[config.mk]
export PLATFORM = asap7
export DESIGN_NAME = serial_adder6_flat
export DESIGN_NICKNAME = d
export VERILOG_FILES = /design/src/rtl/serial_adder6_if.sv /design/src/rtl/serial_adder6.sv /design/src/flat_wrapper.sv
export SDC_FILE = /design/constraint.sdc
export NUM_CORES = 1
export LEC_CHECK = 0
export ABC_AREA = 1
export BUFFER_PORTS_ARGS = -buffer_cell BUFx4_ASAP7_75t_R
export CAP_MARGIN = 20
export CELL_PAD_IN_SITES_DETAIL_PLACEMENT = 2
export CELL_PAD_IN_SITES_GLOBAL_PLACEMENT = 2
export CORE_UTILIZATION = 39
export CORNER = TC
export DETAILED_ROUTE_END_ITERATION = 16
export GPL_TIMING_DRIVEN = 0
export PLACE_DENSITY = 0.9
export SLEW_MARGIN = 10
export SYNTH_ARGS = -nofsm -noshare
export SYNTH_HDL_FRONTEND = slang
export SYNTH_SLANG_ARGS = --single-unit
[constraint.sdc]
# times in ps, capacitances in fF
create_clock -name clk -period 280 [get_ports clk]
set_clock_uncertainty 20 [all_clocks]
set_input_delay 56 -clock clk [delete_from_list [all_inputs] [get_ports clk]]
set_output_delay 56 -clock clk [all_outputs]
set_load 1 [all_outputs]
[src/rtl/serial_adder6_if.sv]
// rtl/serial_adder6_if.sv - start/busy/done handshake and operand/result bus for the serial adder
interface serial_adder6_if #(
  parameter int WIDTH = 6
);
  logic             start;
  logic [WIDTH-1:0] a;
  logic [WIDTH-1:0] b;
  logic             carry_in;
  logic             busy;
  logic             done;
  logic [WIDTH-1:0] sum;
  logic             carry_out;

  modport master (
    output start, a, b, carry_in,
    input  busy, done, sum, carry_out
  );

  modport slave (
    input  start, a, b, carry_in,
    output busy, done, sum, carry_out
  );
endinterface

[src/rtl/serial_adder6.sv]
// rtl/serial_adder6.sv - bit-serial ripple adder, one full-adder cell time-multiplexed LSB first
module serial_adder6 #(
  parameter int WIDTH = 6,
  parameter int CNT_W = 3
) (
  input logic          clk,
  input logic          rst_n,
  serial_adder6_if.slave bus
);
  typedef enum logic [1:0] {IDLE = 2'd0, RUN = 2'd1, DONE = 2'd2} state_t;

  state_t           state;
  logic [WIDTH-1:0] aSh;
  logic [WIDTH-1:0] bSh;
  logic [WIDTH-1:0] resSh;
  logic [WIDTH-1:0] sumQ;
  logic             carryQ;
  logic             carryOutQ;
  logic             busyQ;
  logic             doneQ;
  logic [CNT_W-1:0] bitCnt;

  logic             sBit;
  logic             cNext;
  logic [WIDTH-1:0] resNext;

  assign sBit    = aSh[0] ^ bSh[0] ^ carryQ;
  assign cNext   = (aSh[0] & bSh[0]) | (carryQ & (aSh[0] ^ bSh[0]));
  assign resNext = {sBit, resSh[WIDTH-1:1]};

  always_ff @(posedge clk or negedge rst_n) begin
    if (!rst_n) begin
      state     <= IDLE;
      aSh       <= '0;
      bSh       <= '0;
      resSh     <= '0;
      sumQ      <= '0;
      carryQ    <= 1'b0;
      carryOutQ <= 1'b0;
      busyQ     <= 1'b0;
      doneQ     <= 1'b0;
      bitCnt    <= '0;
    end else begin
      case (state)
        RUN: begin
          aSh    <= aSh >> 1;
          bSh    <= bSh >> 1;
          resSh  <= resNext;
          carryQ <= cNext;
          bitCnt <= bitCnt + 1'b1;
          // Last bit: publish the whole word at once so sum never shows partial results.
          if (bitCnt == CNT_W'(WIDTH - 1)) begin
            sumQ      <= resNext;
            carryOutQ <= cNext;
            busyQ     <= 1'b0;
            doneQ     <= 1'b1;
            state     <= DONE;
          end
        end
        default: begin
          doneQ <= 1'b0;
          if (bus.start) begin
            aSh    <= bus.a;
            bSh    <= bus.b;
            carryQ <= bus.carry_in;
            resSh  <= '0;
            bitCnt <= '0;
            busyQ  <= 1'b1;
            state  <= RUN;
          end else begin
            busyQ <= 1'b0;
            state <= IDLE;
          end
        end
      endcase
    end
  end

  assign bus.busy      = busyQ;
  assign bus.done      = doneQ;
  assign bus.sum       = sumQ;
  assign bus.carry_out = carryOutQ;
endmodule
[src/flat_wrapper.sv]
// flat-port wrapper written by rule: the top's interface ports become plain ports
module serial_adder6_flat 
#(
  parameter int WIDTH = 6,
  parameter int CNT_W = 3
)
  (clk, rst_n, bus_start, bus_a, bus_b, bus_carry_in, bus_busy, bus_done, bus_sum, bus_carry_out);
  serial_adder6_if #(.WIDTH(WIDTH)) bus_i ();
  input logic clk;
  input logic rst_n;
  input wire logic [$bits(bus_i.start)-1:0] bus_start;
  input wire logic [$bits(bus_i.a)-1:0] bus_a;
  input wire logic [$bits(bus_i.b)-1:0] bus_b;
  input wire logic [$bits(bus_i.carry_in)-1:0] bus_carry_in;
  output wire logic [$bits(bus_i.busy)-1:0] bus_busy;
  output wire logic [$bits(bus_i.done)-1:0] bus_done;
  output wire logic [$bits(bus_i.sum)-1:0] bus_sum;
  output wire logic [$bits(bus_i.carry_out)-1:0] bus_carry_out;
  assign bus_i.start = bus_start;
  assign bus_i.a = bus_a;
  assign bus_i.b = bus_b;
  assign bus_i.carry_in = bus_carry_in;
  assign bus_busy = bus_i.busy;
  assign bus_done = bus_i.done;
  assign bus_sum = bus_i.sum;
  assign bus_carry_out = bus_i.carry_out;
  serial_adder6 #(.WIDTH(WIDTH), .CNT_W(CNT_W)) u_core (.clk(clk), .rst_n(rst_n), .bus(bus_i));
endmodule
# Yosys cells after proc, flatten, opt, wreduce, memory -nomap -nowiden
# Cells that the tools add are included.
dict set report classes {
  addsub 1
  eq_ne 3
  muxes 18
  bitwise 5
  n_reduce_logical 2
}
# operator n
set op_table {}
lappend op_table {{$mux 6} 6}
lappend op_table {{$mux 1} 8}
lappend op_table {{$mux 3} 2}
lappend op_table {{$mux 2} 2}
lappend op_table {{$add 3x1->3 const B} 1}
lappend op_table {{$eq 3x3->1 const B} 1}
lappend op_table {{$and 1x1->1} 2}
lappend op_table {{$eq 2x1->1 const B} 1}
lappend op_table {{$ne 2x1->1 const B} 1}
lappend op_table {{$reduce_and 2->1} 1}
lappend op_table {{$reduce_bool 2->1} 1}
lappend op_table {{$xor 1x1->1} 2}
lappend op_table {{$or 1x1->1} 1}
dict set report totals {
  register_bits 33
  inputBits 16
  wordCells 39
}

# Depth between registers and ports, before layout
# Gate-level depths: netlist of run 1.
dict set report logic_depth {
  depth_word 4
  mapped_depth 6
  depth_no_buf 5
}

# Least setup slack after synthesis of run 1
# Ideal clock, no wire load.
dict set report synth_timing {
  path_type {reg-to-reg}
  start {register u_core.state[0]}
  end {register u_core.bSh[3]}
  setup_time_ps 22.0
  arrival_time_ps 192.8
  required_time_ps 238.0
  setup_slack_ps 45.2
  path_stages_with_launch 7
  path_buffers 2
  period_less_slack_ps 234.8
  cell_sequence {DFFASRHQNx1 > INVx2 > AO21x1 > BUFx6f > BUFx6f > OAI21x1 > NAND2x1}
}
dict set report synth_via {
  elab_chain_len 2
}
# element line
set synth_lines {}
lappend synth_lines {{from (decl)} serial_adder6.sv:12} ;# state_t state;
lappend synth_lines {{from (signal assigned)} serial_adder6.sv:33} ;# state <= IDLE;
lappend synth_lines {{from (signal assigned)} serial_adder6.sv:57} ;# state <= DONE;
lappend synth_lines {{from (signal assigned)} serial_adder6.sv:69} ;# state <= RUN;
lappend synth_lines {{$eq 2x1->1 (*)} serial_adder6.sv:44} ;# case (state)
lappend synth_lines {{$mux 6 / $reduce_bool 2->1 (equally long branches)} n/a}
lappend synth_lines {{to (signal assigned)} serial_adder6.sv:47} ;# bSh <= bSh >> 1;
lappend synth_lines {{to (signal assigned)} serial_adder6.sv:64} ;# bSh <= bus.b;
lappend synth_lines {{to (decl)} serial_adder6.sv:14} ;# logic [WIDTH-1:0] bSh;
# Every way passes the cells marked *; elsewhere a longest branch is shown, timed or not.
# A chain may end at the register's enable or synchronous reset.

==> results of run 1 <==
cell usage in the layout (no fill, tap or decap), drive strengths merged:
cell       synthesis  final
NAND2             24     24
OR3                8      8
INV               35     35
NAND3              8      8
XNOR2              1      1
AO21               2      2
AOI21             11     11
NOR2              17     17
FA                 1      1
DFFASRHQN         30     30
OAI22              8      8
NOR3               1      1
BUF               10     45
TIEHI              1     30
OAI21             19     19
XOR2               1      1
power groups by stage:
stage / clock (mW) / combinational, mW / sequential [mW]
finish: 0.0980 / 0.437 / 0.232
global route: 0.102 / 0.458 / 0.236
CTS: 0.0991 / 0.437 / 0.233
detailed placement: 0 / 0.426 / 0.237
global placement: 0 / 0.421 / 0.236
floorplan: 0 / 0.355 / 0.232
worst max-delay path, cell delays in order, from the launching register on:
cell and delay (ps):
DFFASRHQNx1 70, INVx2 16, BUFx6f 24, BUFx4 27
state kept, by name, summed over array words and instances, names as in the netlist:
| name | cells |
|---|---|
| u_core.bitCnt | 3 |
| u_core.state | 2 |
| u_core.aSh | 6 |
| u_core.resSh | 5 |
| u_core.bSh | 6 |
| u_core.bus.sum | 6 |
| u_core.bus.carry_out | 1 |
| u_core.carryQ | 1 |
stage by stage:
step	total power, mW	cells	hold WS, ps	worst slack, ps	utilization (%)
finish	0.767	299	6.35	15.0	51.1
global route	0.796	299	3.95	6.31	51.1
CTS	0.769	298	5.08	3.57	50.9
detailed placement	0.663	288	37.1	27.2	49.2
global placement	0.657	288	36.0	27.8	49.2
floorplan	0.588	206	14.8	45.2	-
area by class of cell:
class                           instances  area (sq um)  share of cell area (%)
Inverter                               35          1.59                    4.94
Timing Repair Buffer                   27          2.70                    8.38
Sequential cell                        30          11.4                    35.3
Tie cell                               30          1.31                    4.08
Multi-Input combinational cell        101          11.4                    35.4
Clock buffer                            8         0.889                    2.76
Buffer                                 10          1.22                    3.81
Tap cell                               58          1.69                    5.26
per-layer routing:
metal  part of all wire (%)  vias up
M1                        -      642
M2                       38      942
M3                       51       53
M4                      4.8       23
M5                      5.5        0
M6                        0        0
M7                        0        -
what timing repair did:
| item | 4_1_cts | 5_1_grt |
|---|---|---|
| endpoints found under the setup margin | 1 | 1 |
| setup buffers | 1 | 1 |
| hold endpoints to repair | 30 | 0 |
| gates resized for setup | 3 | 0 |
| hold buffers | 1 | 0 |
worst min-delay path by stage:
stage	startpoint	to	cells past startpoint	slack [ps]
detailed placement	u_core.resSh[1]$_DFFE_PN0P_	u_core.resSh[1]$_DFFE_PN0P_	1	37
finish	bus_b[5]	u_core.bSh[5]$_DFFE_PN0P_	3	6
CTS	bus_b[5]	u_core.bSh[5]$_DFFE_PN0P_	3	5
global route	bus_b[5]	u_core.bSh[5]$_DFFE_PN0P_	3	4
global placement	u_core.resSh[1]$_DFFE_PN0P_	u_core.resSh[1]$_DFFE_PN0P_	1	36
floorplan	rst_n	u_core.aSh[0]$_DFFE_PN0P_	0	15
cells by family (layout without fill, tap and decap cells):
logic type	Yosys count	after routing	synth area share, %
adders and majority gates	1	1	0.799
and+or+nand+nor	58	58	23.6
xor gates and xnor gates	2	2	1.25
DFF	30	30	44.5
AOI/OAI and AO/OA	40	40	18.9
other	1	30	0.171
buffers and inverters	45	80	10.7
==> flow_summary.toml, run 1 <==
[placed_design]
portBuffers = 24
place_area_sq_um = 31.0
dp_hpwl_microns = 343
routabilityCongestion = 0.523

[clock_network]
clk_path_buf_depth = 2
numCtsBuffers = 5
cts_root_buf = "BUFx2"
clk_pin_slew_worst_paths_ps = 31
clock-sinks = 30
cts_tree = "built"
cts_htree_levels = 2
clock_latency_ps = 51

[sta]
slew_violations = 0
finalHoldViolations = 0
finalSetupViolCount = 0
tightest_slew_ps = 108
fin_crit_sh_pct = 94.7
grt_setup_unrepaired = "false"
fin_crit_ps = 265
max-slew-margin-rel_pct = 66.3
fin_tns_setup_ps = 0
max_freq_mhz = 3770

[global_routing]
grt_pass1_wl_microns = 786
use_m2_pct = 13.2
grt_use_m3_pct = 12.6
top_usage_layer = "M2"
grt_util_m4_pct = 1.66
grt_max_degree = 31
grt_usage_pct = 6.19
grt_overflow = 0
grt_pass1_vias = 1724

[setup_path]
arrival_ps = 189
reg2reg_depth = 7
start_kind = "register"
end_kind = "output pin"
required_ps = 204
critPathMaxFanout = 10
crit_start = "u_core.state[0]$_DFFE_PN0P_"
r2r_setup_slack_ps = 24
worst_setup_path_endpoint = "bus_busy"
r2r_start = "u_core.state[0]$_DFFE_PN0P_"
r2r_end = "u_core.bSh[3]$_DFFE_PN0P_"
worst-setup-path-type = "register to output pin"

[synthesis]
synth-seq-cells = 30
postSynthCellCount = 177
synth_top_cell_by_area = "DFFASRHQNx1"
synthDistinctLibCells = 24
ys.flop_type = "DFFASRHQNx1"
syn_area_sq_um = 25.6
yosys.cell_count.top_type = "INVx1"
ys_top_cells_by_count = "INVx1 (33), DFFASRHQNx1 (30), NAND2x1 (23), OAI21x1 (19), NOR2x1 (15)"
yosysSeqAreaShare_pct = 44.5
avgSynthCellArea_sq_um = 0.144
synth_warnings = 1
synth_top_area_share_pct = 44.5
yosys-top-cells-area = "DFFASRHQNx1 (44%), OAI21x1 (8.7%), NAND2x1 (7.9%)"
synthArstFlopShare_pct = 100

[min_path]
hp-class = "primary input to register"

[routing]
wl_m3_microns = 244
wire_per_inst_microns = 1.59
vias_per_cell = 5.55
route.m4.wl_microns = 23
firstDrtPassIters = 4
routedLengthm2_microns = 182
wl_microns = 476
route.detailed.drc = 0
detail-route-antenna-nets = 0
drt_iter0_markers = 15
routed-via-count = 1660

[pwr]
powerDensity_nw_per_um2 = 23800
ir_drop_mv = 5.26
p_leak_nw = 21.6
comb_power_share_pct = 57.0
internal_power_uw = 424
p_switching_uw = 343
power_frac_seq_pct = 30.2
power_switching_share_pct = 44.7
clock_power_share_pct = 12.8

[cells_and_area]
drive_gt1_share_pct = 22.0
fillCellCount = 432
n_antenna_cell = 0
nNetsFinal = 257
areaGrowthSynthToFinish_pct = 25.9
stdcell_area_sq_um = 32.2

[floorplan]
core-area_sq_um = 63.0
start_util_pct = 40.6
pin_count = 25
rows = 29
die_y_microns = 10.1
die_w_microns = 10.1
die-area_sq_um = 102

[outcome]
outcome = "completed"

[job]
cap_violations = 0
No activity file was read; power rests on OpenSTA's default activity.
==> run 2: changes to the inputs <==
--- a/config.mk
+++ b/config.mk
@@ -14,7 +14,7 @@
 export CORNER = TC
 export DETAILED_ROUTE_END_ITERATION = 16
 export GPL_TIMING_DRIVEN = 0
-export PLACE_DENSITY = 0.9
+export PLACE_DENSITY = 0.82
 export SLEW_MARGIN = 10
 export SYNTH_ARGS = -nofsm -noshare
 export SYNTH_HDL_FRONTEND = slang
==> run 2 against run 1 <==
Combinational power about the same. Core utilization decreased by 0.19 points. Final area fell by 0.36%. Register-to-register slack worse by 2 ps. Cell count fell by 0.33%. Count of clock-buffer cells in the layout fell by 1. Critical path type unchanged.
==> flow_summary.toml, run 2 (synthesized netlist as in run 1, its figures left out) <==
[floorplan]
die_w_microns = 10.1
start_util_pct = 40.6
die-area_sq_um = 102
rows = 29
die_y_microns = 10.1
core-area_sq_um = 63.0
pin_count = 25

[pwr]
ir_drop_mv = 4.47
power_uw = 758
powerDensity_nw_per_um2 = 23600
p_leak_nw = 21.5

[job]
cap_violations = 0

[global_routing]
grt_pass1_wl_microns = 833
grt_usage_pct = 6.59
grt_overflow = 0
grt_pass1_vias = 1850
grt_max_degree = 31

[placed_design]
place_area_sq_um = 31.0
portBuffers = 24
placedCellCount = 288
dp_hpwl_microns = 361
routabilityCongestion = 0.493

[clock_network]
clock-sinks = 30
clk_path_buf_depth = 2
clock_latency_ps = 51
clk_pin_slew_worst_paths_ps = 27
cts_tree = "built"
cts_root_buf = "BUFx2"
numCtsBuffers = 5
cts_htree_levels = 2

[sta]
tightest_slew_ps = 106
max_freq_mhz = 3740
finalHoldViolations = 0
finalSetupViolCount = 0
max-slew-margin-rel_pct = 66.9
slew_violations = 0
fin_tns_setup_ps = 0
grt_setup_unrepaired = "false"
fin_crit_ps = 267
fin_crit_sh_pct = 95.5

[cells_and_area]
stdcell_area_sq_um = 32.1
areaGrowthSynthToFinish_pct = 25.4
nNetsFinal = 257
instances_no_fill = 298
fin_util_pct = 50.9
final_cell_mix = "INVx1 (33), DFFASRHQNx1 (30), TIEHIx1 (30)"
final_common_cell = "INVx1"
n_antenna_cell = 0
drive_gt1_share_pct = 21.7

[routing]
firstDrtPassIters = 2
vias_per_cell = 5.63
detail-route-antenna-nets = 0
drt_iter0_markers = 15
wl_microns = 483
route.detailed.drc = 0
wire_per_inst_microns = 1.62
routed-via-count = 1679

[setup_path]
start_kind = "register"
arrival_ps = 191
critPathMaxFanout = 10
required_ps = 204
worst-setup-path-type = "register to output pin"
end_kind = "output pin"

[outcome]
outcome = "completed"

[min_path]
hp-class = "primary input to register"
[run 2: metrics by stage]
stage	setup slack (ps)	hold slack, ps
final	12.6	9.50
after CTS	9.16	6.95
after global routing	5.15	6.02
after global placement	24.3	36.0
after floorplan	45.2	14.8
after detailed placement	23.9	37.9
[run 2: what timing repair did]
item,CTS,global route
endpoints found under the setup margin,1,1
hold endpoints to repair,30,0
gates cloned,0,0
resized for setup,2,1
hold buffers,1,0
setup buffers,2,0
[run 2: where the power goes]
group          internal, mW  leakage [nW]  switching, mW  total (mW)
combinational         0.176          15.7          0.260       0.436
sequential            0.194          4.86         0.0367       0.231
clock                0.0480         0.955         0.0431      0.0910
total                 0.418          21.5          0.340       0.758
[run 2: worst paths after layout]
| kind | from | to | slack [ps] | cells past startpoint |
|---|---|---|---|---|
| min in group asynchronous | rst_n | u_core.aSh[4]$_DFFE_PN0P_ | 10 | 2 |
| setup reg to reg | u_core.state[0]$_DFFE_PN0P_ | u_core.bSh[3]$_DFFE_PN0P_ | 22 | 7 |
| setup / recovery | u_core.state[0]$_DFFE_PN0P_ | bus_busy | 13 | 3 |
| hold / removal | bus_b[5] | u_core.bSh[5]$_DFFE_PN0P_ | 10 | 3 |
| max in group asynchronous | rst_n | u_core.state[0]$_DFFE_PN0P_ | 204 | 2 |
| hold reg to reg | u_core.resSh[1]$_DFFE_PN0P_ | u_core.resSh[1]$_DFFE_PN0P_ | 36 | 1 |
[run 2: layer usage]
| metal | up-vias | routed length (microns) | track usage (%) |
|---|---|---|---|
| M3 | 50 | 261 | 14.8 |
| M4 | 19 | 29 | 2.11 |
| M1 | 641 | - | - |
| M2 | 969 | 172 | 12.5 |
| M7 | - | 0 | 0 |
| M5 | 0 | 20 | 2.54 |
| M6 | 0 | 0 | 0 |
[run 2: final cells by class]
class | count | area (sq um)
Fill cell | 434 | 30.9
Multi-Input combinational cell | 101 | 11.4
Sequential cell | 30 | 11.4
Timing Repair Buffer | 27 | 2.70
Tap cell | 58 | 1.69
Inverter | 35 | 1.59
Tie cell | 30 | 1.31
Buffer | 10 | 1.22
Clock buffer | 7 | 0.773
[run 2: critical path: stages (launching register included)]
cell and delay, ps:
DFFASRHQNx1 70, INVx2 17, BUFx6f 25, BUFx4 28
==> run 3: changes to the inputs <==
--- a/config.mk
+++ b/config.mk
@@ -5,7 +5,6 @@
 export SDC_FILE = /design/constraint.sdc
 export NUM_CORES = 1
 export LEC_CHECK = 0
-export ABC_AREA = 1
 export BUFFER_PORTS_ARGS = -buffer_cell BUFx4_ASAP7_75t_R
 export CAP_MARGIN = 20
 export CELL_PAD_IN_SITES_DETAIL_PLACEMENT = 2
@@ -14,7 +13,7 @@
 export CORNER = TC
 export DETAILED_ROUTE_END_ITERATION = 16
 export GPL_TIMING_DRIVEN = 0
-export PLACE_DENSITY = 0.82
+export PLACE_DENSITY = 0.81
 export SLEW_MARGIN = 10
 export SYNTH_ARGS = -nofsm -noshare
 export SYNTH_HDL_FRONTEND = slang
==> run 3 against run 2 <==
First-iteration DRC count rose by 80%. Core utilization rose by 1.8 points. Synthesized cell count fell by 27%. Via count fell by 17%. Hold slack got worse by 1.8 ps. Final area fell by 16%. Sequential share of layout area rose by 6.7 points. Largest power group unchanged. Routed wire length fell by 15%. Power fell by 13%. Area after synthesis fell by 18%. Critical path type unchanged. Combinational power fell by 31%.
==> flow_summary.toml, run 3 <==
[sta]
fin_tns_setup_ps = 0
max_freq_mhz = 3800
finalHoldViolations = 0
grt_setup_unrepaired = "false"
slew_violations = 0
tightest_slew_ps = 79.7
fin_crit_ps = 263
fin_crit_sh_pct = 94.0
max-slew-margin-rel_pct = 75.1
setup_ws_ps = 16.7
holdWs_ps = 7.72
finalSetupViolCount = 0

[setup_path]
r2r_setup_slack_ps = 34
r2r_start = "u_core.aSh[0]$_DFFE_PN0P_"
crit_start = "u_core.state[1]$_DFFE_PN0P_"
critPathMaxFanout = 5
start_kind = "register"
end_kind = "output pin"
arrival_ps = 187
crit_family = "flip-flops"
r2r_end = "u_core.bus.sum[5]$_DFFE_PN0P_"
required_ps = 204
reg2reg_depth = 4
crit_buf_inv = 2
worst-setup-path-type = "register to output pin"
crit_chain = "INVx1 -> BUFx4"
slowest_stage = "DFFASRHQNx1"
cp_slowest_stage_delay_ps = 84

[floorplan]
start_util_pct = 40.9
die_w_microns = 9.33
rows = 26
die-area_sq_um = 87.0
core-area_sq_um = 51.2
pin_count = 25
die_y_microns = 9.33

[synthesis]
yosysSeqAreaShare_pct = 54.3
synth_warnings = 1
yosys.cell_count.top_type = "DFFASRHQNx1"
synth_top_area_share_pct = 54.3
synth_top_cell_by_area = "DFFASRHQNx1"
syn_area_sq_um = 20.9
postSynthCellCount = 130
synth_comb_area_leader = "compound AO/OA/AOI/OAI gates"
synthArstFlopShare_pct = 100
avgSynthCellArea_sq_um = 0.161
synth-seq-cells = 30
synth-simple-area-share_pct = 14.8
ys.flop_type = "DFFASRHQNx1"
synthDistinctLibCells = 19
synthAdderAreaFrac_pct = 0.975
synth_xor_area_share_pct = 0.766
ys_top_cells_by_count = "DFFASRHQNx1 (30), NAND2x1 (22), INVx1 (15), OA211x2 (13), AOI21x1 (11)"
yosys-top-cells-area = "DFFASRHQNx1 (54%), NAND2x1 (9.2%), OA211x2 (7.2%)"
synth_compound_area_share_pct = 22.0

[pwr]
internal_power_uw = 416
p_leak_nw = 17.7
ir_drop_mv = 4.36
power_switching_share_pct = 36.7
p_switching_uw = 241
comb_power_share_pct = 45.6
power_frac_seq_pct = 39.8
clock_power_share_pct = 14.6
power_uw = 657
powerDensity_nw_per_um2 = 24400

[clock_network]
cts_root_buf = "BUFx2"
clock_latency_ps = 52
clock-sinks = 30
cts_resized = 0
clk_pin_slew_worst_paths_ps = 33
clk_path_buf_depth = 2
cts_htree_levels = 2
numCtsBuffers = 5
cts_tree = "built"

[placed_design]
placedCellCount = 234
routabilityCongestion = 0.504
dp_hpwl_microns = 294
place_ws_ps = 35.4
portBuffers = 23

[routing]
routedLengthm2_microns = 165
wl_microns = 409
route.detailed.drc = 0
top_layer = "M5"
route.m4.wl_microns = 21
detail-route-antenna-nets = 0
wire_per_inst_microns = 1.68
firstDrtPassIters = 4
drt_iter0_markers = 27
wl_m3_microns = 200
routed-via-count = 1393
vias_per_cell = 5.73

[global_routing]
grt_pass1_vias = 1442
grt_overflow = 0
grt_pass1_wl_microns = 673
grt_usage_pct = 6.14
grt_max_degree = 31

[job]
cap_violations = 0

[cells_and_area]
nNetsFinal = 207
areaGrowthSynthToFinish_pct = 28.9
drive_gt1_share_pct = 33.5
n_antenna_cell = 0
final_cell_mix = "DFFASRHQNx1 (30), TIEHIx1 (30), BUFx4 (23)"
instances_no_fill = 243
fillCellCount = 344

[outcome]
outcome = "completed"

[min_path]
hp-class = "primary input to asynchronous set/reset pin"
## run 3: cell count changes after synthesis, moves of 2 or more
cell / before / now
OA211x2: 0 / 13
INVx1: 33 / 15
OAI22x1: 8 / 0
NOR2x1: 15 / 1
NOR2x2: 2 / 0
OA21x2: 0 / 8
BUFx6f: 5 / 0
BUFx2: 3 / 5
OAI21x1: 19 / 7
NAND3x1: 7 / 0
## run 3: kinds of logic (layout without fill, tap and decap cells)
logic type / after synthesis / in the layout
xor gates and xnor gates: 1 / 1
AOI/OAI and AO/OA: 41 / 41
and+or+nand+nor: 33 / 33
buffers and inverters: 23 / 55
adders and majority gates: 1 / 1
DFF: 30 / 30
other: 1 / 30
## run 3: timing repair
action / 4_1_cts / 5_1_grt
setup buffers: 0 / 0
hold buffers: 1 / 0
endpoints found under the hold margin: 30 / 0
setup endpoints to repair: 0 / 0
## run 3: final cells by class
type / instances / area, sq um / area share [%]
Multi-Input combinational cell: 76 / 8.06 / 29.9
Buffer: 7 / 0.714 / 2.65
Clock buffer: 7 / 0.773 / 2.86
Timing Repair Buffer: 24 / 2.42 / 8.97
Tap cell: 52 / 1.52 / 5.62
Clock inverter: 1 / 0.0729 / 0.270
Tie cell: 30 / 1.31 / 4.86
Inverter: 16 / 0.744 / 2.76
Sequential cell: 30 / 11.4 / 42.1
## run 3: routing by layer
| layer | GRT usage, % | vias to the layer above |
|---|---|---|
| M7 | 0 | - |
| M6 | 0 | 0 |
| M5 | 2.74 | 0 |
| M4 | 2.20 | 21 |
| M3 | 11.9 | 51 |
| M2 | 13.3 | 803 |
| M1 | - | 518 |
## run 3: worst max path at each step
stage	slack, ps	cells after the start	end
6_report	17	2	bus_done
5_1_grt	9	2	bus_done
4_1_cts	16	2	bus_done
3_5_place_dp	35	4	u_core.bus.sum[5]$_DFFE_PN0P_
3_3_place_gp	36	4	u_core.bus.sum[5]$_DFFE_PN0P_
2_1_floorplan	55	4	u_core.bus.sum[5]$_DFFE_PN0P_
## run 3: power by group through the flow
| stage | clock (mW) | combinational [mW] | sequential (mW) |
|---|---|---|---|
| floorplan | 0 | 0.236 | 0.260 |
| global placement | 0 | 0.295 | 0.264 |
| detailed placement | 0 | 0.301 | 0.266 |
| CTS | 0.0971 | 0.303 | 0.262 |
| global route | 0.100 | 0.316 | 0.265 |
| finish | 0.0958 | 0.300 | 0.262 |
## run 3: through the flow
step | cell area (sq um) | utilization [%]
detailed placement | 26.1 | 50.9
floorplan | 22.2 | -
global placement | 26.1 | 50.9
global route | 27.0 | 52.7
finish | 27.0 | 52.7
CTS | 27.0 | 52.7
